The PDK used here is ASAP7 with modified .lib files: the timing, capacitance and power values were changed, while the .lef, .gds and wire RC files are unchanged. All results below are for the modified .lib, and differ from what the original PDK gives.

## src/rtl/jtcop_snd_pkg.sv

```systemverilog
// rtl/jtcop_snd_pkg.sv - shared state encoding, default offsets and requester ids for the sound ROM arbiter
package jtcop_snd_pkg;

  typedef enum logic [1:0] {
    ST_IDLE     = 2'd0,
    ST_FETCH    = 2'd1,
    ST_GAP      = 2'd2,
    ST_PREFETCH = 2'd3
  } state_t;

  localparam logic [20:0] CPU_OFFSET_DEF = 21'h0;
  localparam logic [20:0] PCM_OFFSET_DEF = 21'h10000;

  localparam logic REQ_CPU = 1'b0;
  localparam logic REQ_PCM = 1'b1;

endpackage

```

## src/rtl/jtcop_snd_wcache.sv

```systemverilog
// rtl/jtcop_snd_wcache.sv - one-word (16-bit) read cache with tag compare, byte select and fill port
module jtcop_snd_wcache #(
  parameter int AW = 17
) (
  input  logic          clk,
  input  logic          rst_n,
  input  logic [AW-1:0] addr,
  input  logic          fill_en,
  input  logic [AW-2:0] fill_tag,
  input  logic [15:0]   fill_word,
  output logic          hit,
  output logic [7:0]    data,
  output logic [AW-2:0] tag,
  output logic [15:0]   word,
  output logic          valid
);

  logic [15:0]   word_q, word_d;
  logic [AW-2:0] tag_q, tag_d;
  logic          valid_q, valid_d;

  always_comb begin
    word_d  = word_q;
    tag_d   = tag_q;
    valid_d = valid_q;
    if (fill_en) begin
      word_d  = fill_word;
      tag_d   = fill_tag;
      valid_d = 1'b1;
    end
  end

  always_ff @(posedge clk or negedge rst_n) begin
    if (!rst_n) begin
      word_q  <= 16'h0;
      tag_q   <= '0;
      valid_q <= 1'b0;
    end else begin
      word_q  <= word_d;
      tag_q   <= tag_d;
      valid_q <= valid_d;
    end
  end

  assign hit   = valid_q && (tag_q == addr[AW-1:1]);
  assign data  = addr[0] ? word_q[15:8] : word_q[7:0];
  assign tag   = tag_q;
  assign word  = word_q;
  assign valid = valid_q;

endmodule

```

## src/rtl/jtcop_snd_romarb.sv

```systemverilog
// rtl/jtcop_snd_romarb.sv - shares one SDRAM read slot between sound CPU ROM and ADPCM ROM
// Optional ADPCM next-word prefetch buffer: JTCOP_SNDARB_PREFETCH_EN.
module jtcop_snd_romarb
  import jtcop_snd_pkg::*;
#(
  parameter int            CPU_AW     = 17,
  parameter int            PCM_AW     = 18,
  parameter int            SW         = 21,
  parameter logic [SW-1:0] CPU_OFFSET = CPU_OFFSET_DEF,
  parameter logic [SW-1:0] PCM_OFFSET = PCM_OFFSET_DEF
) (
  input  logic              clk,
  input  logic              rst_n,
  input  logic              cpu_cs,
  input  logic [CPU_AW-1:0] cpu_addr,
  output logic [7:0]        cpu_data,
  output logic              cpu_ok,
  input  logic              pcm_cs,
  input  logic [PCM_AW-1:0] pcm_addr,
  output logic [7:0]        pcm_data,
  output logic              pcm_ok,
  output logic              sdram_cs,
  output logic [SW-1:0]     sdram_addr,
  input  logic [15:0]       sdram_data,
  input  logic              sdram_ok
);

  localparam int TW = ((CPU_AW > PCM_AW) ? CPU_AW : PCM_AW) - 1;

  state_t        state_q, state_d;
  logic          serve_q, serve_d;
  logic          pcm_turn_q, pcm_turn_d;   // pcm wins the next contested grant
  logic [SW-1:0] sdram_addr_q, sdram_addr_d;
  logic [TW-1:0] cap_tag_q, cap_tag_d;

  logic              cpu_hit, pcm_hit, cpu_fill, pcm_fill, pcm_fill_en, pcm_valid;
  logic              cpu_miss, pcm_miss, pcm_need;
  logic [SW-1:0]     cpu_wa, pcm_wa;
  logic [PCM_AW-2:0] pcm_tag, pcm_fill_tag;
  logic [15:0]       pcm_fill_word;
  logic [CPU_AW-2:0] cpu_tag_unused;
  logic [15:0]       cpu_word_unused, pcm_word_unused;
  logic              cpu_valid_unused;

  assign cpu_miss = cpu_cs & ~cpu_hit;
  assign pcm_miss = pcm_cs & ~pcm_hit;
  assign cpu_wa   = SW'(cpu_addr[CPU_AW-1:1]) + CPU_OFFSET;
  assign pcm_wa   = SW'(pcm_addr[PCM_AW-1:1]) + PCM_OFFSET;
  assign cpu_ok   = cpu_cs & cpu_hit;
  assign pcm_ok   = pcm_cs & pcm_hit;

`ifdef JTCOP_SNDARB_PREFETCH_EN
  logic              nxt_hit, nxt_fill, nxt_valid, pcm_copy;
  logic [PCM_AW-2:0] nxt_tag, pf_tag;
  logic [15:0]       nxt_word;
  logic [7:0]        nxt_data_unused;

  assign pf_tag        = pcm_tag + 1'b1;
  assign pcm_need      = pcm_miss & ~nxt_hit;
  assign pcm_fill_en   = pcm_fill | pcm_copy;
  assign pcm_fill_word = pcm_copy ? nxt_word : sdram_data;
  assign pcm_fill_tag  = pcm_copy ? nxt_tag : cap_tag_q[PCM_AW-2:0];

  jtcop_snd_wcache #(.AW(PCM_AW)) u_nxt (
    .clk(clk), .rst_n(rst_n), .addr(pcm_addr), .fill_en(nxt_fill),
    .fill_tag(cap_tag_q[PCM_AW-2:0]), .fill_word(sdram_data), .hit(nxt_hit),
    .data(nxt_data_unused), .tag(nxt_tag), .word(nxt_word), .valid(nxt_valid)
  );
`else
  logic pcm_unused;

  assign pcm_need      = pcm_miss;
  assign pcm_fill_en   = pcm_fill;
  assign pcm_fill_word = sdram_data;
  assign pcm_fill_tag  = cap_tag_q[PCM_AW-2:0];
  assign pcm_unused    = ^{pcm_tag, pcm_valid};
`endif

  always_comb begin
    state_d      = state_q;
    serve_d      = serve_q;
    pcm_turn_d   = pcm_turn_q;
    sdram_addr_d = sdram_addr_q;
    cap_tag_d    = cap_tag_q;
    cpu_fill     = 1'b0;
    pcm_fill     = 1'b0;
`ifdef JTCOP_SNDARB_PREFETCH_EN
    pcm_copy     = 1'b0;
    nxt_fill     = 1'b0;
`endif
    case (state_q)
      ST_IDLE: begin
`ifdef JTCOP_SNDARB_PREFETCH_EN
        pcm_copy = pcm_miss & nxt_hit;
`endif
        if (cpu_miss && !(pcm_need && pcm_turn_q)) begin
          state_d      = ST_FETCH;
          serve_d      = REQ_CPU;
          sdram_addr_d = cpu_wa;
          cap_tag_d    = TW'(cpu_addr[CPU_AW-1:1]);
        end else if (pcm_need) begin
          state_d      = ST_FETCH;
          serve_d      = REQ_PCM;
          sdram_addr_d = pcm_wa;
          cap_tag_d    = TW'(pcm_addr[PCM_AW-1:1]);
        end
`ifdef JTCOP_SNDARB_PREFETCH_EN
        else if (!pcm_miss && pcm_valid && !(nxt_valid && nxt_tag == pf_tag)) begin
          state_d      = ST_PREFETCH;
          sdram_addr_d = SW'(pf_tag) + PCM_OFFSET;
          cap_tag_d    = TW'(pf_tag);
        end
`endif
      end
      ST_FETCH: begin
        if (sdram_ok) begin
          if (serve_q == REQ_PCM) pcm_fill = 1'b1;
          else                    cpu_fill = 1'b1;
          pcm_turn_d = (serve_q == REQ_CPU);
          state_d    = ST_GAP;
        end
      end
`ifdef JTCOP_SNDARB_PREFETCH_EN
      ST_PREFETCH: begin
        if (sdram_ok) begin
          nxt_fill = 1'b1;
          state_d  = ST_GAP;
        end
      end
`endif
      ST_GAP:  state_d = ST_IDLE;
      default: state_d = ST_IDLE;
    endcase
  end

  always_ff @(posedge clk or negedge rst_n) begin
    if (!rst_n) begin
      state_q      <= ST_IDLE;
      serve_q      <= REQ_CPU;
      pcm_turn_q   <= 1'b0;
      sdram_addr_q <= '0;
      cap_tag_q    <= '0;
    end else begin
      state_q      <= state_d;
      serve_q      <= serve_d;
      pcm_turn_q   <= pcm_turn_d;
      sdram_addr_q <= sdram_addr_d;
      cap_tag_q    <= cap_tag_d;
    end
  end

  assign sdram_cs   = (state_q == ST_FETCH) || (state_q == ST_PREFETCH);
  assign sdram_addr = sdram_addr_q;

  jtcop_snd_wcache #(.AW(CPU_AW)) u_cpu (
    .clk(clk), .rst_n(rst_n), .addr(cpu_addr), .fill_en(cpu_fill),
    .fill_tag(cap_tag_q[CPU_AW-2:0]), .fill_word(sdram_data), .hit(cpu_hit),
    .data(cpu_data), .tag(cpu_tag_unused), .word(cpu_word_unused), .valid(cpu_valid_unused)
  );

  jtcop_snd_wcache #(.AW(PCM_AW)) u_pcm (
    .clk(clk), .rst_n(rst_n), .addr(pcm_addr), .fill_en(pcm_fill_en),
    .fill_tag(pcm_fill_tag), .fill_word(pcm_fill_word), .hit(pcm_hit),
    .data(pcm_data), .tag(pcm_tag), .word(pcm_word_unused), .valid(pcm_valid)
  );

endmodule

```

## config.mk

```make
export PLATFORM = asap7
export DESIGN_NAME = jtcop_snd_romarb
export DESIGN_NICKNAME = d
export VERILOG_FILES = /design/src/rtl/jtcop_snd_pkg.sv /design/src/rtl/jtcop_snd_wcache.sv /design/src/rtl/jtcop_snd_romarb.sv
export SDC_FILE = /design/constraint.sdc
export NUM_CORES = 1
export LEC_CHECK = 0
export ABC_AREA = 0
export BUFFER_PORTS_ARGS = -buffer_cell BUFx4_ASAP7_75t_R
export CAP_MARGIN = 30
export CORE_AREA = 1 1 13.8 20.3
export CORNER = WC
export DETAILED_ROUTE_END_ITERATION = 10
export DIE_AREA = 0 0 14.8 21.3
export MAX_ROUTING_LAYER = M5
export PLACE_DENSITY_LB_ADDON = 0.25
export SLEW_MARGIN = 20
export SYNTH_ARGS = -nofsm -noshare
export SYNTH_HDL_FRONTEND = slang
export SYNTH_SLANG_ARGS = --single-unit
export WC_NLDM_LIB_FILES = /design/modified/asap7sc7p5t_AO_RVT_SS_nldm_211120.lib /design/modified/asap7sc7p5t_INVBUF_RVT_SS_nldm_220122.lib /design/modified/asap7sc7p5t_OA_RVT_SS_nldm_211120.lib /design/modified/asap7sc7p5t_SIMPLE_RVT_SS_nldm_211120.lib /design/modified/asap7sc7p5t_SEQ_RVT_SS_nldm_220123.lib
```

## constraint.sdc

```tcl
# times in ps, capacitances in fF
create_clock -name clk -period 710 [get_ports clk]
set_input_delay 71 -clock clk [delete_from_list [all_inputs] [get_ports clk]]
set_output_delay 71 -clock clk [all_outputs]
set_load 10 [all_outputs]
```

## asap7_excerpts/config.mk

```make
# From asap7/config.mk (excerpt)
# The design's config.mk overrides what is set with ?=.
export DONT_USE_CELLS          = *x1p*_ASAP7* *xp*_ASAP7*
export DONT_USE_CELLS          += SDF* ICG*
export IO_PLACER_H             ?= M4
export IO_PLACER_V             ?= M5
export MIN_ROUTING_LAYER       ?= M2
export MIN_CLK_ROUTING_LAYER   ?= M4
export MAX_ROUTING_LAYER       ?= M7
```

## asap7_excerpts/tech.lef

```lef
# From asap7/lef/asap7_tech_1x_201209.lef (excerpt)
LAYER M1
  TYPE ROUTING ;
  DIRECTION VERTICAL ;
  PITCH 0.036 ;
  WIDTH 0.018 ;
END M1
LAYER M2
  TYPE ROUTING ;
  DIRECTION HORIZONTAL ;
  WIDTH 0.018 ;
  PITCH 0.045 0.036 ;
END M2
LAYER M3
  TYPE ROUTING ;
  DIRECTION VERTICAL ;
  PITCH 0.036 ;
  WIDTH 0.018 ;
END M3
LAYER M4
  TYPE ROUTING ;
  DIRECTION HORIZONTAL ;
  PITCH 0.048 ;
  WIDTH 0.024 ;
END M4
LAYER M5
  TYPE ROUTING ;
  DIRECTION VERTICAL ;
  PITCH 0.048 ;
  WIDTH 0.024 ;
END M5
LAYER M6
  TYPE ROUTING ;
  DIRECTION HORIZONTAL ;
  PITCH 0.064 ;
  WIDTH 0.032 ;
END M6
LAYER M7
  TYPE ROUTING ;
  DIRECTION VERTICAL ;
  PITCH 0.064 ;
  WIDTH 0.032 ;
  TYPE ROUTING ;
  DIRECTION VERTICAL ;
END M7
# From asap7/lef/asap7sc7p5t_28_R_1x_220121a.lef (excerpt)
SITE asap7sc7p5t
  CLASS CORE ;
  SIZE 0.054 BY 0.270 ;
END asap7sc7p5t
```

## asap7_excerpts/setRC.tcl

```tcl
# From asap7/setRC.tcl (excerpt)
# kohm/um and fF/um, for estimates until the routed wires are extracted.
set_layer_rc -layer M2 -resistance 4.62311E-02 -capacitance 1.84542E-01
set_layer_rc -layer M3 -resistance 3.63251E-02 -capacitance 1.53955E-01
set_layer_rc -layer M4 -resistance 2.03083E-02 -capacitance 1.89434E-01
set_layer_rc -layer M5 -resistance 1.93005E-02 -capacitance 1.71593E-01
set_layer_rc -layer M6 -resistance 1.18619E-02 -capacitance 1.76146E-01
set_layer_rc -layer M7 -resistance 1.25311E-02 -capacitance 1.47030E-01
set_wire_rc -signal -resistance 3.23151E-02 -capacitance 1.73323E-01
set_wire_rc -clock -resistance 5.13971E-02 -capacitance 1.44549E-01
```

## asap7_excerpts/modified/cells.lib

```liberty
/* modified .lib (not the original values) */
/* An excerpt, not the whole library; the values are the modified ones that the flow read. It holds,
   for a selection of cell families, the type with the most instances after synthesis of the first
   run. Some cells of the worst setup path after synthesis of the first run are included. Delay
   tables are given for some arcs of that path, cut to the rows and columns near its slews and
   loads. Of an arc's conditions, only those that set its delay on the path are kept. The other
   tables are samples, cut to their first index points. All files have the units and conditions of
   the first. Other cells, attributes and tables are omitted. */
/* /design/modified/asap7sc7p5t_AO_RVT_SS_nldm_211120.lib (modified) */
library (asap7sc7p5t_AO_RVT_SS_nldm_211120) {
  delay_model : table_lookup;
  capacitive_load_unit (1,ff);
  leakage_power_unit : "1pW";
  time_unit : "1ps";
  voltage_unit : "1V";
  input_threshold_pct_fall : 50;
  input_threshold_pct_rise : 50;
  nom_voltage : 0.63;
  output_threshold_pct_fall : 50;
  output_threshold_pct_rise : 50;
  slew_lower_threshold_pct_fall : 10;
  slew_lower_threshold_pct_rise : 10;
  slew_upper_threshold_pct_fall : 90;
  slew_upper_threshold_pct_rise : 90;
  lu_table_template (delay_template_7x7_x1) {
    variable_1 : input_net_transition;
    variable_2 : total_output_net_capacitance;
  }
  cell (AO21x1_ASAP7_75t_R) {
    area : 0.08748;
    leakage_power () {
      value : 2154.02;
    }
    pin (Y) {
      direction : output;
      function : "(A1 * A2) + (B)";
    }
    pin (A1) {
      direction : input;
      capacitance : 0.689438;
    }
    pin (A2) {
      direction : input;
      capacitance : 0.707858;
    }
    pin (B) {
      direction : input;
      capacitance : 0.709049;
    }
  }
  cell (AO221x1_ASAP7_75t_R) {
    area : 0.1458;
    pin (Y) {
      direction : output;
      function : "(A1 * A2) + (B1 * B2) + (C)";
      timing () {
        related_pin : "A1";
        timing_sense : positive_unate;
        timing_type : combinational;
        when : "(A2 * !B1 * !B2 * !C)";
        cell_rise (delay_template_7x7_x1) {
          index_1 ("20, 40, 80");
          index_2 ("0.72, 1.44");
          values ( \
            "60.3401, 68.7627", \
            "70.453, 78.7598", \
            "87.4419, 95.9477" \
          );
        }
      }
    }
    pin (A1) {
      direction : input;
      capacitance : 0.585788;
    }
    pin (A2) {
      direction : input;
      capacitance : 0.542255;
    }
    pin (B1) {
      direction : input;
      capacitance : 0.648099;
    }
    pin (B2) {
      direction : input;
      capacitance : 0.604422;
    }
    pin (C) {
      direction : input;
      capacitance : 0.600179;
    }
  }
}
/* /design/modified/asap7sc7p5t_INVBUF_RVT_SS_nldm_220122.lib (modified) */
library (asap7sc7p5t_INVBUF_RVT_SS_nldm_211120) {
  lu_table_template (delay_template_7x7_x1) {
    variable_1 : input_net_transition;
    variable_2 : total_output_net_capacitance;
  }
  cell (BUFx2_ASAP7_75t_R) {
    area : 0.0729;
    leakage_power () {
      value : 1885.9;
    }
    pin (Y) {
      direction : output;
      function : "A";
    }
    pin (A) {
      direction : input;
      capacitance : 0.582475;
    }
  }
  cell (BUFx3_ASAP7_75t_R) {
    area : 0.08748;
    pin (Y) {
      direction : output;
      function : "A";
      timing () {
        related_pin : "A";
        timing_sense : positive_unate;
        timing_type : combinational;
        cell_rise (delay_template_7x7_x1) {
          index_1 ("80, 160");
          index_2 ("2.88, 5.76, 11.52");
          values ( \
            "58.8792, 67.3618, 83.1546", \
            "76.0822, 84.8404, 100.566" \
          );
        }
      }
    }
    pin (A) {
      direction : input;
      capacitance : 0.675863;
    }
  }
  cell (INVx1_ASAP7_75t_R) {
    area : 0.04374;
    leakage_power () {
      value : 707.158;
    }
    pin (Y) {
      direction : output;
      function : "!A";
      timing () {
        related_pin : "A";
        timing_sense : negative_unate;
        timing_type : combinational;
        cell_rise (delay_template_7x7_x1) {
          index_1 ("5, 10");
          index_2 ("0.72, 1.44, 2.88");
          values ( \
            "14.0098, 20.6189, 33.669", \
            "16.5048, 23.1594, 36.2245" \
          );
        }
      }
    }
    pin (A) {
      direction : input;
      capacitance : 0.54404;
    }
  }
}
/* /design/modified/asap7sc7p5t_OA_RVT_SS_nldm_211120.lib (modified) */
library (asap7sc7p5t_OA_RVT_SS_nldm_211120) {
  lu_table_template (delay_template_7x7_x1) {
    variable_1 : input_net_transition;
    variable_2 : total_output_net_capacitance;
  }
  power_lut_template (power_template_7x7_x1) {
    variable_1 : input_transition_time;
    variable_2 : total_output_net_capacitance;
  }
  cell (OA21x2_ASAP7_75t_R) {
    area : 0.10206;
    leakage_power () {
      value : 2745.25;
    }
    pin (Y) {
      direction : output;
      function : "(A1 * B) + (A2 * B)";
      internal_power () {
        related_pin : "B";
        when : "(!A1 * A2)";
        rise_power (power_template_7x7_x1) {
          index_1 ("5, 10");
          index_2 ("1.44, 2.88");
          values ( \
            "0.0715801, 0.0747245", \
            "0.0705786, 0.0736122" \
          );
        }
      }
    }
    pin (A1) {
      direction : input;
      capacitance : 0.497615;
    }
    pin (A2) {
      direction : input;
      capacitance : 0.526636;
    }
    pin (B) {
      direction : input;
      capacitance : 0.51566;
    }
  }
  cell (OA22x2_ASAP7_75t_R) {
    area : 0.1458;
    pin (Y) {
      direction : output;
      function : "(A1 * B1) + (A1 * B2) + (A2 * B1) + (A2 * B2)";
      timing () {
        related_pin : "B2";
        timing_sense : positive_unate;
        timing_type : combinational;
        when : "(A1 * !A2 * !B1)";
        cell_rise (delay_template_7x7_x1) {
          index_1 ("20, 40");
          index_2 ("1.44, 2.88, 5.76");
          values ( \
            "52.1515, 60.6801, 75.5776", \
            "59.5246, 68.0145, 82.8918" \
          );
        }
      }
    }
    pin (A1) {
      direction : input;
      capacitance : 0.490344;
    }
    pin (A2) {
      direction : input;
      capacitance : 0.527349;
    }
    pin (B1) {
      direction : input;
      capacitance : 0.446927;
    }
    pin (B2) {
      direction : input;
      capacitance : 0.49794;
    }
  }
}
/* /design/modified/asap7sc7p5t_SIMPLE_RVT_SS_nldm_211120.lib (modified) */
library (asap7sc7p5t_SIMPLE_RVT_SS_nldm_211120) {
  lu_table_template (delay_template_7x7_x1) {
    variable_1 : input_net_transition;
    variable_2 : total_output_net_capacitance;
  }
  power_lut_template (power_template_7x7_x1) {
    variable_1 : input_transition_time;
    variable_2 : total_output_net_capacitance;
  }
  cell (AND3x1_ASAP7_75t_R) {
    area : 0.08748;
    leakage_power () {
      value : 2050.61;
    }
    pin (Y) {
      direction : output;
      function : "(A * B * C)";
      timing () {
        related_pin : "A";
        timing_sense : positive_unate;
        timing_type : combinational;
        cell_rise (delay_template_7x7_x1) {
          index_1 ("5, 10");
          index_2 ("0.72, 1.44");
          values ( \
            "32.6866, 38.6328", \
            "33.9204, 39.8316" \
          );
        }
      }
    }
    pin (A) {
      direction : input;
      capacitance : 0.499288;
    }
    pin (B) {
      direction : input;
      capacitance : 0.465131;
    }
    pin (C) {
      direction : input;
      capacitance : 0.464412;
    }
  }
  cell (NAND2x1_ASAP7_75t_R) {
    area : 0.08748;
    leakage_power () {
      value : 805.721;
    }
    pin (Y) {
      direction : output;
      function : "(!A) + (!B)";
      timing () {
        related_pin : "A";
        timing_sense : negative_unate;
        timing_type : combinational;
        cell_rise (delay_template_7x7_x1) {
          index_1 ("5, 10, 20");
          index_2 ("0.72, 1.44");
          values ( \
            "13.5866, 17.8947", \
            "15.079, 19.4241", \
            "18.29, 22.6087" \
          );
        }
      }
      internal_power () {
        related_pin : "B";
        rise_power (power_template_7x7_x1) {
          index_1 ("5, 10");
          index_2 ("0.72, 1.44, 2.88");
          values ( \
            "0.134706, 0.138919, 0.141984", \
            "0.129173, 0.134449, 0.138103" \
          );
        }
      }
    }
    pin (A) {
      direction : input;
      capacitance : 0.878654;
    }
    pin (B) {
      direction : input;
      capacitance : 0.878222;
    }
  }
  cell (NOR2x1_ASAP7_75t_R) {
    area : 0.08748;
    leakage_power () {
      value : 1379.58;
    }
    pin (Y) {
      direction : output;
      function : "(!A * !B)";
      timing () {
        related_pin : "A";
        timing_sense : negative_unate;
        timing_type : combinational;
        cell_rise (delay_template_7x7_x1) {
          index_1 ("5, 10");
          index_2 ("0.72, 1.44");
          values ( \
            "14.5025, 19.3386", \
            "16.1999, 21.0719" \
          );
        }
      }
    }
    pin (A) {
      direction : input;
      capacitance : 0.893195;
    }
    pin (B) {
      direction : input;
      capacitance : 0.907871;
    }
  }
  cell (OR4x1_ASAP7_75t_R) {
    area : 0.10206;
    leakage_power () {
      value : 1394.48;
    }
    pin (Y) {
      direction : output;
      function : "(A) + (B) + (C) + (D)";
    }
    pin (A) {
      direction : input;
      capacitance : 0.553988;
    }
    pin (B) {
      direction : input;
      capacitance : 0.50988;
    }
    pin (C) {
      direction : input;
      capacitance : 0.505853;
    }
    pin (D) {
      direction : input;
      capacitance : 0.524946;
    }
  }
  cell (OR4x2_ASAP7_75t_R) {
    area : 0.11664;
    pin (Y) {
      direction : output;
      function : "(A) + (B) + (C) + (D)";
      timing () {
        related_pin : "D";
        timing_sense : positive_unate;
        timing_type : combinational;
        cell_fall (delay_template_7x7_x1) {
          index_1 ("20, 40");
          index_2 ("2.88, 5.76");
          values ( \
            "109.903, 125.445", \
            "114.147, 129.696" \
          );
        }
      }
    }
    pin (A) {
      direction : input;
      capacitance : 0.552405;
    }
    pin (B) {
      direction : input;
      capacitance : 0.507768;
    }
    pin (C) {
      direction : input;
      capacitance : 0.505396;
    }
    pin (D) {
      direction : input;
      capacitance : 0.523285;
    }
  }
  cell (TIEHIx1_ASAP7_75t_R) {
    area : 0.04374;
    leakage_power () {
      value : 1.62507;
    }
    pin (H) {
      direction : output;
      function : "1";
    }
  }
  cell (XNOR2x1_ASAP7_75t_R) {
    area : 0.17496;
    pin (Y) {
      direction : output;
      function : "(A * B) + (!A * !B)";
      timing () {
        related_pin : "A";
        timing_sense : positive_unate;
        timing_type : combinational;
        when : "B";
        cell_fall (delay_template_7x7_x1) {
          index_1 ("40, 80, 160");
          index_2 ("0.72, 1.44");
          values ( \
            "38.2666, 41.9348", \
            "47.4808, 51.3858", \
            "59.5514, 63.681" \
          );
        }
      }
    }
    pin (A) {
      direction : input;
      capacitance : 1.76924;
    }
    pin (B) {
      direction : input;
      capacitance : 1.78044;
    }
  }
  cell (XOR2x2_ASAP7_75t_R) {
    area : 0.16038;
    leakage_power () {
      value : 3324.45;
    }
    pin (Y) {
      direction : output;
      function : "(A * !B) + (!A * B)";
    }
    pin (A) {
      direction : input;
      capacitance : 1.07601;
    }
    pin (B) {
      direction : input;
      capacitance : 1.14447;
    }
  }
}
/* /design/modified/asap7sc7p5t_SEQ_RVT_SS_nldm_220123.lib (modified) */
library (asap7sc7p5t_SEQ_RVT_SS_nldm_220123) {
  lu_table_template (delay_template_7x7) {
    variable_1 : input_net_transition;
    variable_2 : total_output_net_capacitance;
  }
  power_lut_template (passive_power_template_7x1) {
    variable_1 : input_transition_time;
  }
  cell (DFFASRHQNx1_ASAP7_75t_R) {
    area : 0.37908;
    leakage_power () {
      value : 2883.16;
    }
    pin (QN) {
      direction : output;
      function : "IQN";
      timing () {
        related_pin : "CLK";
        timing_sense : non_unate;
        timing_type : rising_edge;
        cell_fall (delay_template_7x7) {
          index_1 ("5, 10, 20");
          index_2 ("1.44, 2.88");
          values ( \
            "136.342, 157.919", \
            "139.158, 160.74", \
            "144.749, 166.338" \
          );
        }
      }
    }
    pin (CLK) {
      direction : input;
      capacitance : 0.48606;
      internal_power () {
        when : "(!D * !RESETN * !SETN * !QN)";
        rise_power (passive_power_template_7x1) {
          index_1 ("5, 10");
          values ( \
            "0.199532, 0.198054" \
          );
        }
      }
    }
    pin (D) {
      direction : input;
      capacitance : 0.591148;
    }
    pin (RESETN) {
      direction : input;
      capacitance : 0.788508;
    }
    pin (SETN) {
      direction : input;
      capacitance : 1.14958;
    }
    ff (IQN,IQNN) {
      clear : "!SETN";
      clocked_on : "CLK";
      next_state : "!D";
      preset : "!RESETN";
    }
  }
}
```

(results with the modified .lib)
==> Word level (Yosys, flattened, before mapping) <==
Cells that the tools add are included.
{ "totals": {"latch_bits": 0, "n_memories": 0, "ram_bits": 0, "romBits": 0, "regBits": 109} }
{ "classes": {"n_eq_ne": 6, "add_sub_neg": 1, "n_bitwise": 7, "reduce_logical": 11, "div": 0, "n_shift": 0, "mux": 18, "magnitude_cmp": 0, "mul": 0} }
{ "op_table": {"columns": ["operator", "n"], "rows": [
  ["$mux W21", 2],
  ["$mux W17", 2],
  ["$add A17 B17 Y18 const B", 1],
  ["$eq A17 B17 Y1", 1],
  ["$eq A16 B16 Y1", 1],
  ["$mux W8", 2],
  ["$mux W1", 8],
  ["$mux W2", 3],
  ["$reduce_and A2 Y1", 3],
  ["$and A1 B1 Y1", 4],
  ["$logic_and A1 B1 Y1", 4],
  ["$pmux W2 S2", 1],
  ["$ne A3 B3 Y1 const B", 1],
  ["$not A1 Y1", 3],
  ["$eq A2 B1 Y1 const B", 1],
  ["$eq A2 B2 Y1 const B", 1],
  ["$logic_not A2 Y1", 1],
  ["$ne A2 B2 Y1 const B", 1],
  ["$reduce_bool A2 Y1", 1],
  ["$logic_not A1 Y1", 1],
  ["$logic_or A1 B1 Y1", 1]
]} }

==> Depth between registers and ports, before layout <==
Gate-level depths: netlist of the first run.
{ "depth": {"word_depth": 9, "depth_mapped": 8, "depth_no_buf": 6} }

==> Cells and area by module <==
Synthesis of the first run repeated with hierarchy kept, for this count alone.
{ "unflattened": {"hier_cells": 528, "area_unflattened_um2": 72.156} }
{ "modules_own_cells": {"columns": ["module", "instances", "seq_area_each_um2", "cells_per_inst", "area_each_um2"], "rows": [
  ["jtcop_snd_wcache (u_pcm)", 1, 12.889, 184, 25.938],
  ["jtcop_snd_wcache (u_cpu)", 1, 12.510, 180, 25.296],
  ["jtcop_snd_romarb", 1, 8.340, 164, 20.922]
]} }

==> Worst setup path before layout of the first run <==
OpenSTA, ideal clock, no wires.
{ "synth_path": {"kind": "reg2reg", "startpoint": "register u_cpu.tag_q[1], in the netlist u_cpu.tag[1]", "endpoint": "register cap_tag_q[3]", "t_arrival_ps": 691.8, "path_buffers": 1, "stages_incl_launch_ff": 8, "setup_ps": 59.6, "setup_slack_ps": -41.3, "required_time_ps": 650.4, "path_cell_list": "DFFASRHQNx1 > XNOR2x1 > OR4x1 > OR4x2 > OAI21x1 > BUFx3 > AO221x1 > OA22x2"} }
{ "synth_between": {"elab_chain_len": 7, "elab_cells_between_ends": 8, "classes_between": "1 x eq/ne; 1 x mux; 2 x bitwise; 4 x reduce/logical"} }
{ "synth_rtl": {"columns": ["item", "line_no", "source"], "rows": [
  ["start, declared", "jtcop_snd_wcache.sv:19", "logic [AW-2:0] tag_q, tag_d;"],
  ["start signal, assigned", "jtcop_snd_wcache.sv:40", "tag_q <= tag_d;"],
  ["$eq A16 B16 Y1 *", "jtcop_snd_wcache.sv:45", "assign hit = valid_q && (tag_q == addr[AW-1:1]);"],
  ["$logic_and A1 B1 Y1 *", "jtcop_snd_wcache.sv:45", null],
  ["$not A1 Y1 *", "jtcop_snd_romarb.sv:45", "assign cpu_miss = cpu_cs & ~cpu_hit;"],
  ["$and A1 B1 Y1 *", "jtcop_snd_romarb.sv:45", null],
  ["$logic_and A1 B1 Y1 *", "jtcop_snd_romarb.sv:96", "if (cpu_miss && !(pcm_need && pcm_turn_q)) begin"],
  ["$reduce_bool A2 Y1 (no line)", null, null],
  ["$reduce_and A2 Y1 (no line)", null, null],
  ["end signal, assigned", "jtcop_snd_romarb.sv:148", "cap_tag_q <= cap_tag_d;"],
  ["end, declared", "jtcop_snd_romarb.sv:34", "logic [TW-1:0] cap_tag_q, cap_tag_d;"]
]} }
Mark *: on every way between the ends. The rest lies on a longest branch, timed or not.
A chain may end at the register's enable or synchronous reset.

==> Worst setup path after layout of the first run <==
{ "layout_path": {"startpoint": "register u_cpu.tag_q[14], in the netlist u_cpu.tag[14]", "endpoint": "register sdram_addr_q[17], in the netlist sdram_addr[17]"} }
{ "layout_between": {"elab_chain_len": 7, "elab_cells_between_ends": 8, "classes_between": "1 x eq/ne; 1 x mux; 2 x bitwise; 4 x reduce/logical"} }
{ "layout_rtl": {"columns": ["item", "line_no", "source"], "rows": [
  ["$eq A16 B16 Y1 *", "jtcop_snd_wcache.sv:45", null],
  ["$logic_and A1 B1 Y1 *", "jtcop_snd_wcache.sv:45", null],
  ["$not A1 Y1 *", "jtcop_snd_romarb.sv:45", null],
  ["$and A1 B1 Y1 *", "jtcop_snd_romarb.sv:45", null],
  ["$logic_and A1 B1 Y1 *", "jtcop_snd_romarb.sv:96", null],
  ["$reduce_bool A2 Y1 (no line)", null, null],
  ["$reduce_and A2 Y1 (no line)", null, null],
  ["end signal, assigned", "jtcop_snd_romarb.sv:147", "sdram_addr_q <= sdram_addr_d;"],
  ["end, declared", "jtcop_snd_romarb.sv:33", "logic [SW-1:0] sdram_addr_q, sdram_addr_d;"]
]} }
Marks and branches as above.

==> The excerpt's cells in the synthesized netlist of the first run <==
{ "synth_cells_by_type": {"columns": ["lib_cell", "n", "total_area_um2"], "rows": [
  ["DFFASRHQNx1", 89, 33.738],
  ["OA21x2", 69, 7.042],
  ["NAND2x1", 49, 4.287],
  ["INVx1", 47, 2.056],
  ["AO21x1", 39, 3.412],
  ["BUFx2", 33, 2.406],
  ["AND3x1", 19, 1.662],
  ["AO221x1", 18, 2.624],
  ["OA22x2", 17, 2.479],
  ["NOR2x1", 17, 1.487],
  ["XOR2x2", 16, 2.566],
  ["XNOR2x1", 4, 0.700],
  ["OR4x1", 4, 0.408],
  ["BUFx3", 2, 0.175],
  ["OR4x2", 1, 0.117],
  ["TIEHIx1", 1, 0.044],
  ["other types (16)", 54, 6.648],
  ["all cells", 479, 71.850]
]} }

==> Slew, load and delay along the worst setup path after synthesis of the first run <==
OpenSTA, ideal clock, no wires.
{ "synth_launch": {"kind": "reg2reg", "launch_clk_at_ps": 0.0} }
{ "synth_path_arcs": {"columns": ["lib_cell", "pins", "edge_in_out", "input_transition_ps", "output_load_fF", "arc_delay_ps"], "rows": [
  ["DFFASRHQNx1", "CLK -> QN", "rise -> fall", 0.0, 2.62, 151.2],
  ["XNOR2x1", "A -> Y", "fall -> fall", 87.1, 1.03, 50.3],
  ["OR4x1", "D -> Y", "fall -> fall", 29.5, 0.52, 80.9],
  ["OR4x2", "D -> Y", "fall -> fall", 27.6, 4.64, 121.0],
  ["OAI21x1", "A1 -> Y", "fall -> rise", 61.3, 5.05, 88.8],
  ["BUFx3", "A -> Y", "rise -> rise", 130.6, 5.82, 78.6],
  ["AO221x1", "A1 -> Y", "rise -> rise", 45.7, 0.50, 70.3],
  ["OA22x2", "B2 -> Y", "rise -> rise", 29.8, 0.59, 50.7]
]} }
{ "synth_path_end": {"t_arrival_ps": 691.8, "required_time_ps": 650.4, "setup_slack_ps": -41.3} }

(results with the modified .lib)
==> key figures, run 1 <==
Worst setup path
  – CP Data Arrival Time: 813 ps
  – Crit path kind: reg2reg
  – Setup crit start kind: flip-flop
  – Worst EP required: 786 ps
  – RR Startpoint: u_cpu.tag[14]
  – Worst Path Max Fanout: 8
  – Crit path from: u_cpu.tag[14]
  – Worst Setup End Kind: flip-flop

Layout
  – Area delta synth->final: 29.71%
  – Combined area of the multi-input logic cells: 33.39 µm²
  – Nets: 747
  – Share of cells above drive strength 1: 42.53%
  – # diodes: 0
  – FF+latch area: 33.74 µm²
  – Fillcell total: 1213

Yosys
  – Largest area contributor in the netlist: DFFASRHQNx1
  – Yosys cell types: 32
  – Ys Warns: 1
  – Fraction of registers with async set/reset: 100.0%
  – Synth Cell Area: 71.85 µm²
  – Seq/Total Area, Yosys: 46.96%
  – Syn_area_per_cell: 0.1500 µm²
  – Most common cell in the netlist: DFFASRHQNx1
  – Synth top area share: 46.96%
  – Ranking of synthesized cells by area: DFFASRHQNx1, OA21x2, NAND2x1
  – Top FF cell, synth: DFFASRHQNx1
  – Post-Synthesis Cells: 479
  – Commonest cells in the synthesized netlist: DFFASRHQNx1, OA21x2, NAND2x1
  – Post-synthesis register bit count: 89

Timing
  – Hold Vio Cnt, Final: 0
  – Setup violators final: 19
  – RSZ-0062 raised after global routing: yes
  – Minimum clock period: 736.9 ps
  – Worst Slack Setup Final: -26.88 ps
  – Tightest Pin Transition: 224.0 ps
  – Setup TNS after final layout: -286.9 ps
  – Final count of pins violating max slew: 0
  – Part of the cycle the worst path needs: 103.8%
  – Max Clk Rate: 1357 MHz
  – Final clock skew: 10.82 ps
  – Max-slew headroom: 29.99%

Global routing
  – Pin count of the biggest net entering global routing: 60
  – Busiest grt layer: M3
  – Number of global-route vias before repair: 5063
  – Routing usage on M4: 2.277%
  – Gr usage total: 9.943%
  – First-pass GRT wire length: 2909 µm
  – Congestion Overflow GR: 0
  – M3 GRT Util: 17.40%
  – M2 Use GR: 15.50%

Clock tree
  – TritonCTS clock tree: built
  – TritonCTS Buffers: 9
  – Clk slew on worst S/H paths: 52 ps
  – CTS Root Cell: BUFx4
  – Deepest clock path buffer count: 2
  – H-tree depth: 3
  – Clk Latency, worst-skew pair: 130 ps
  – Num Clock Sinks: 89

Min path
  – Hold Startpoint: sdram_data[4]
  – Hold WC Path Type: in2reg

Run status
  – Outcome: complete, but fails checks
  – Failing checks: negative setup slack

Route
  – Drt total wl: 1953 µm
  – DR pass1 iterations: 4
  – WL/cell: 2.331 µm
  – Residual DRC: 0
  – Post-route ant nets: 0
  – Vias: 5453
  – Detailed router's first-iteration violation count: 171
  – Vias/cell: 6.507

Placement
  – DPL Wire Length: 1464 µm
  – Number of port buffers: 92
  – GPL Wtd Cong: 0.6312

Floorplan
  – Die area: 315.2 µm²
  – Core area: 244.3 µm²
  – Ports: 96
  – Die height: 21.30 µm
  – Initial Utilization: 29.41%
  – Row Count: 71
  – Die extent in x: 14.80 µm

Power and ir drop
  – Leakage: 845.3 nW
  – Max rail drop VDD: 1.453 mV
  – Pwr/cell area: 6767 nW/µm²
  – Overall Power: 0.6306 mW

Job
  – Max-cap violations: 0
worst max-delay path: stages (launching register included):
cell and delay (ps):
DFFASRHQNx1 184, XNOR2x1 53, OR4x1 83, OR4x2 96, OAI21x1 56, BUFx6f 62
AOI21x1 46, BUFx6f 68, OAI22x1 34
sequential cells by signal, indices dropped and copies added, names as in the netlist:
register	cells
u_cpu.valid	1
state_q	2
u_pcm.valid	1
pcm_turn_q	1
u_pcm.tag	17
u_cpu.tag	16
u_pcm.word	16
cap_tag_q	16
u_cpu.word	16
sdram_addr	2
serve_q	1
path summary, 6_finish.rpt:
kind                       cells after the start  slack (ps)             end
setup reg to reg                               8         -27  sdram_addr[17]
hold reg to reg                                1         136  sdram_addr[17]
setup / recovery                               8         -27  sdram_addr[17]
min in group asynchronous                      4          30  u_cpu.word[12]
max in group asynchronous                      4         594   u_cpu.tag[10]
hold / removal                                 3          14   u_cpu.word[4]
cell type report:
cell class | count | share of cell area (%)
flip-flops and latches | 89 | 36.20
multi-input cells | 306 | 35.83
repair buffers | 146 | 15.19
well taps | 142 | 4.443
tie cells | 92 | 4.318
inverters | 47 | 2.206
clock buffers | 11 | 1.361
clock inverters | 5 | 0.4537
layer usage:
| layer | wire length (µm) | vias to the layer above |
|---|---|---|
| M1 | - | 1986 |
| M2 | 691 | 3121 |
| M3 | 1084 | 306 |
| M4 | 140 | 40 |
| M5 | 37 | 0 |
| M6 | 0 | 0 |
| M7 | 0 | - |
metrics by stage:
stage / hold WS (ps) / setup slack [ps] / cell area (µm²) / utilization [%] / std cells
final: 14.21 / -26.88 / 93.20 / 38.15 / 838
after global routing: 1.708 / -43.48 / 93.20 / 38.15 / 838
after CTS: 1.142 / -21.76 / 92.82 / 37.99 / 833
after detailed placement: 111.9 / -18.78 / 89.20 / 36.51 / 796
after global placement: 111.0 / -16.07 / 89.20 / 36.51 / 796
after floorplan: 28.06 / -28.74 / 75.82 / - / 569
layout by cell type (no fill, tap or decap), types with 2 or more instances in the layout:
master	instances
AND4x1	6
BUFx3	10
XOR2x2	16
OR2x2	2
AND2x2	2
BUFx6f	5
BUFx5	2
DFFASRHQNx1	89
AND3x1	19
XNOR2x1	4
OAI21x1	2
OA21x2	69
AO221x1	18
OR3x1	4
BUFx2	37
INVx3	3
AOI21x1	3
TIEHIx1	89
OA22x2	17
XNOR2x2	7
BUFx8	3
BUFx4	99
OA211x2	17
NOR2x1	17
OR4x1	4
OAI22x1	4
TIELOx1	3
NAND2x1	49
INVx1	47
AO21x1	39
power breakdown:
part,internal [mW],leakage (nW),switching [mW]
registers,0.185,163,0.0351
logic,0.126,654,0.215
clock network,0.0239,28.2,0.0447
kinds of logic (layout without fill, tap and decap cells):
| family | Yosys count | in the layout | synth area share [%] |
|---|---|---|---|
| flip-flops | 89 | 89 | 46.96 |
| AO/OA/AOI/OAI | 174 | 174 | 27.23 |
| XOR/XNOR | 27 | 27 | 6.108 |
| buffers and inverters | 82 | 209 | 6.453 |
| AND/OR/NAND/NOR | 105 | 105 | 13.13 |
| other | 2 | 92 | 0.1218 |
timing repair:
item,4_1_cts,5_1_grt
endpoints found under the hold margin,81,30
gates cloned,4,0
setup endpoints to repair,21,21
setup buffers,1,1
hold buffers,16,4
pin swaps,2,7
No activity file was read; power rests on OpenSTA's default activity.
==> run 2: changes to the inputs <==
--- a/config.mk
+++ b/config.mk
@@ -5,13 +5,13 @@
 export SDC_FILE = /design/constraint.sdc
 export NUM_CORES = 1
 export LEC_CHECK = 0
-export ABC_AREA = 0
+export ABC_AREA = 1
 export BUFFER_PORTS_ARGS = -buffer_cell BUFx4_ASAP7_75t_R
 export CAP_MARGIN = 30
-export CORE_AREA = 1 1 13.8 20.3
+export CORE_AREA = 1 1 14.7 21.6
 export CORNER = WC
 export DETAILED_ROUTE_END_ITERATION = 10
-export DIE_AREA = 0 0 14.8 21.3
+export DIE_AREA = 0 0 15.7 22.6
 export MAX_ROUTING_LAYER = M5
 export PLACE_DENSITY_LB_ADDON = 0.25
 export SLEW_MARGIN = 20
(results with the modified .lib)
==> key figures, run 2 <==
Clock tree
  – Clk slew on worst S/H paths: 57 ps (+6 ps)
  – TritonCTS Buffers: 9 (unchanged)
  – Num Clock Sinks: 89 (unchanged)
  – Clk Latency, worst-skew pair: 129 ps (about the same)
  – CTS Root Cell: BUFx4
  – TritonCTS clock tree: built
  – Deepest clock path buffer count: 2 (unchanged)
  – H-tree depth: 3 (unchanged)

Floorplan
  – Ports: 96 (unchanged)
  – Die height: 22.60 µm (+6.1%)
  – Die area: 354.8 µm² (+13%)
  – Die extent in x: 15.70 µm (+6.1%)
  – Row Count: 76 (+7.0%)
  – Core area: 280.3 µm² (+15%)
  – Initial Utilization: 29.38% (-0.031 points)

Layout
  – Commonest non-fill, non-tap cell in the layout: NAND2x1
  – Area delta synth->final: 24.84%
  – Finished Layout Cells: 981 (+17%)
  – # diodes: 0 (unchanged)
  – Max reg flops: 17 (unchanged)
  – Share of cells above drive strength 1: 28.95% (-14 points)
  – Nets: 880 (+18%)
  – Final core utilization: 36.68% (-1.5 points)
  – Commonest cells after routing, fill and taps aside: NAND2x1, BUFx4, DFFASRHQNx1, TIEHIx1, INVx1

Route
  – Vias: 5459 (+0.11%)
  – Vias/cell: 5.565 (-14%)
  – Drt total wl: 1894 µm (-3.0%)
  – Residual DRC: 0 (unchanged)
  – DR pass1 iterations: 4 (unchanged)
  – WL/cell: 1.931 µm (-17%)
  – Detailed router's first-iteration violation count: 80 (-53%)
  – Post-route ant nets: 0 (unchanged)

Worst setup path
  – Reg2Reg Depth: 12 (+4)
  – Crit-path slowest cell: DFFASRHQNx1
  – Reg-to-reg slack, setup: 47 ps (+74 ps)
  – Crit path capture: cpu_ok
  – Setup crit start kind: flip-flop
  – WP depth: 6 (-2)
  – CP Data Arrival Time: 602 ps (-211 ps)
  – Worst Path Max Fanout: 3 (-5)
  – Crit-path max cell delay: 186 ps (+2 ps)
  – Cell family with most CP delay: flip-flops
  – Crit path from: u_cpu.tag[2]
  – Cell Chain, Critical Path: BUFx3 -> OA21x2 -> AND5x1 -> NAND3x1 -> NOR3x1 -> BUFx4
  – RR Startpoint: u_cpu.tag[1]
  – Worst Setup End Kind: primary output
  – Reg2Reg Capture Point: cap_tag_q[7]
  – Crit path kind: reg2out
  – Worst EP required: 639 ps (-147 ps)
  – Buf/Inv on CP: 2 (unchanged)

Power and ir drop
  – Max rail drop VDD: 1.670 mV (+15%)
  – Leakage: 848.3 nW (+0.36%)
  – Pwr/cell area: 6468 nW/µm² (-4.4%)

Global routing
  – Gr usage total: 8.817% (-1.1 points)
  – First-pass GRT wire length: 2919 µm (+0.34%)
  – Pin count of the biggest net entering global routing: 46 (-23%)
  – Number of global-route vias before repair: 5352 (+5.7%)
  – Congestion Overflow GR: 0 (unchanged)

Yosys
  – Largest area contributor in the netlist: DFFASRHQNx1
  – Syn_area_per_cell: 0.1352 µm² (-9.8%)
  – Post-synthesis register bit count: 89 (unchanged)
  – Fraction of registers with async set/reset: 100.0% (unchanged)
  – Synth Cell Area: 82.36 µm² (+15%)
  – Most common cell in the netlist: NAND2x1
  – Ys Warns: 1 (unchanged)
  – Top FF cell, synth: DFFASRHQNx1
  – Yosys cell types: 33 (+3.1%)
  – Ranking of synthesized cells by area: DFFASRHQNx1, NAND2x1, NAND3x1
  – Post-Synthesis Cells: 609 (+27%)
  – Seq/Total Area, Yosys: 40.96% (-6.0 points)
  – Synth top area share: 40.96% (-6.0 points)
  – Commonest cells in the synthesized netlist: NAND2x1, DFFASRHQNx1, INVx1

Placement
  – DPL Wire Length: 1501 µm (+2.6%)
  – Placed cell count: 924 (+16%)
  – Pre-CTS setup slack: 83.66 ps (+102.4 ps)
  – GPL Wtd Cong: 0.6369 (+0.90%)
  – Number of port buffers: 92 (unchanged)

Timing
  – Max-slew headroom: 30.25% (+0.26 points)
  – Tightest Pin Transition: 223.2 ps (-0.8439 ps)
  – Worst Slack Setup Final: 36.59 ps (+63.47 ps)
  – Final clock skew: 9.904 ps (-0.9126 ps)
  – Part of the cycle the worst path needs: 94.85% (-8.9 points)
  – Hold slack: 10.28 ps (-3.930 ps)
  – Minimum clock period: 673.4 ps (-63.47 ps)
  – RSZ-0062 raised after global routing: no
  – Setup violators final: 0 (-19)
  – Setup TNS after final layout: 0 ps (+286.9 ps)
  – Max Clk Rate: 1485 MHz (+9.4%)
  – Final count of pins violating max slew: 0 (unchanged)
  – Hold Vio Cnt, Final: 0 (unchanged)

Job
  – Max-cap violations: 0 (unchanged)

Min path
  – Worst hold path depth: 5 (+2)
  – Hold WC Path Type: in2reg

Run status
  – Outcome: finished, final reports clean
run 2: changes by cell type after synthesis, sizes merged, moves of 5 or more:
cell / delta
AO221: -18
OR4: -5
NAND3: +42
AO21: +26
NAND2: +76
OA211: -15
BUF: -6
AND3: +5
AND2: +6
INV: +49
NOR2: +48
OA22: -17
OA21: -46
run 2: kinds of logic (layout without fill, tap and decap cells):
family          after synthesis  in the layout  synth area share (%)
simple gates                277            277                 35.09
xor+xnor                     19             19                 3.717
other cells                   2             92                0.1062
buf+inv                     125            255                 8.957
flops                        89             89                 40.96
compound gates               97             97                 11.17
run 2: worst min path at each step:
stage,startpoint,end,slack [ps]
6_report,pcm_addr[9],cap_tag_q[8],10
5_1_grt,pcm_addr[9],cap_tag_q[8],1
4_1_cts,cpu_addr[4],cap_tag_q[3],1
3_5_place_dp,rst_n,u_pcm.word[9],101
3_3_place_gp,rst_n,u_pcm.word[9],100
2_1_floorplan,rst_n,cap_tag_q[0],28
run 2: cell type report:
cell class | instances | area, µm²
clock buffers | 9 | 0.9185
clock inverters | 7 | 0.6561
fillers | 1451 | 177.5
inverters | 96 | 4.491
multi-input cells | 393 | 41.16
flip-flops and latches | 89 | 33.74
well taps | 152 | 4.432
tie cells | 92 | 4.024
repair buffers | 143 | 13.40
run 2: worst register-to-register path, stage by stage, from the launching register on:
cell and delay [ps]:
DFFASRHQNx1 191, BUFx2 70, XNOR2x1 37, NOR2x1 26
NAND3x1 18, NOR2x1 18, NAND2x1 18, NAND2x2 24
NAND2x1 24, NAND2x1 67, BUFx6f 81, NAND2x1 33
NAND2x2 19
run 2: per-stage QoR:
step	power [mW]	area, µm²
4_1_cts	0.6698	102.3
2_1_floorplan	0.5315	86.30
6_report	0.6650	102.8
5_1_grt	0.6955	102.8
3_5_place_dp	0.6015	98.11
3_3_place_gp	0.6008	98.11
run 2: routing by layer:
metal,GRT usage (%),vias to the layer above,wire (µm)
M1,-,2229,-
M2,13.69,2998,716
M3,14.64,178,1006
M4,2.025,54,92
M5,2.500,0,78
M6,-,0,0
M7,-,-,0
run 2: repair_timing:
item                       4_1_cts  5_1_grt
hold endpoints to repair        90        3
setup buffers                    0        3
hold buffers                    35        3
setup endpoints to repair        0        2
run 2: report_power, final:
group / internal (mW) / total (mW) / switching, mW
Clock: 0.0188 / 0.0657 / 0.0469
Sequential: 0.180 / 0.215 / 0.0356
Combinational: 0.134 / 0.384 / 0.249
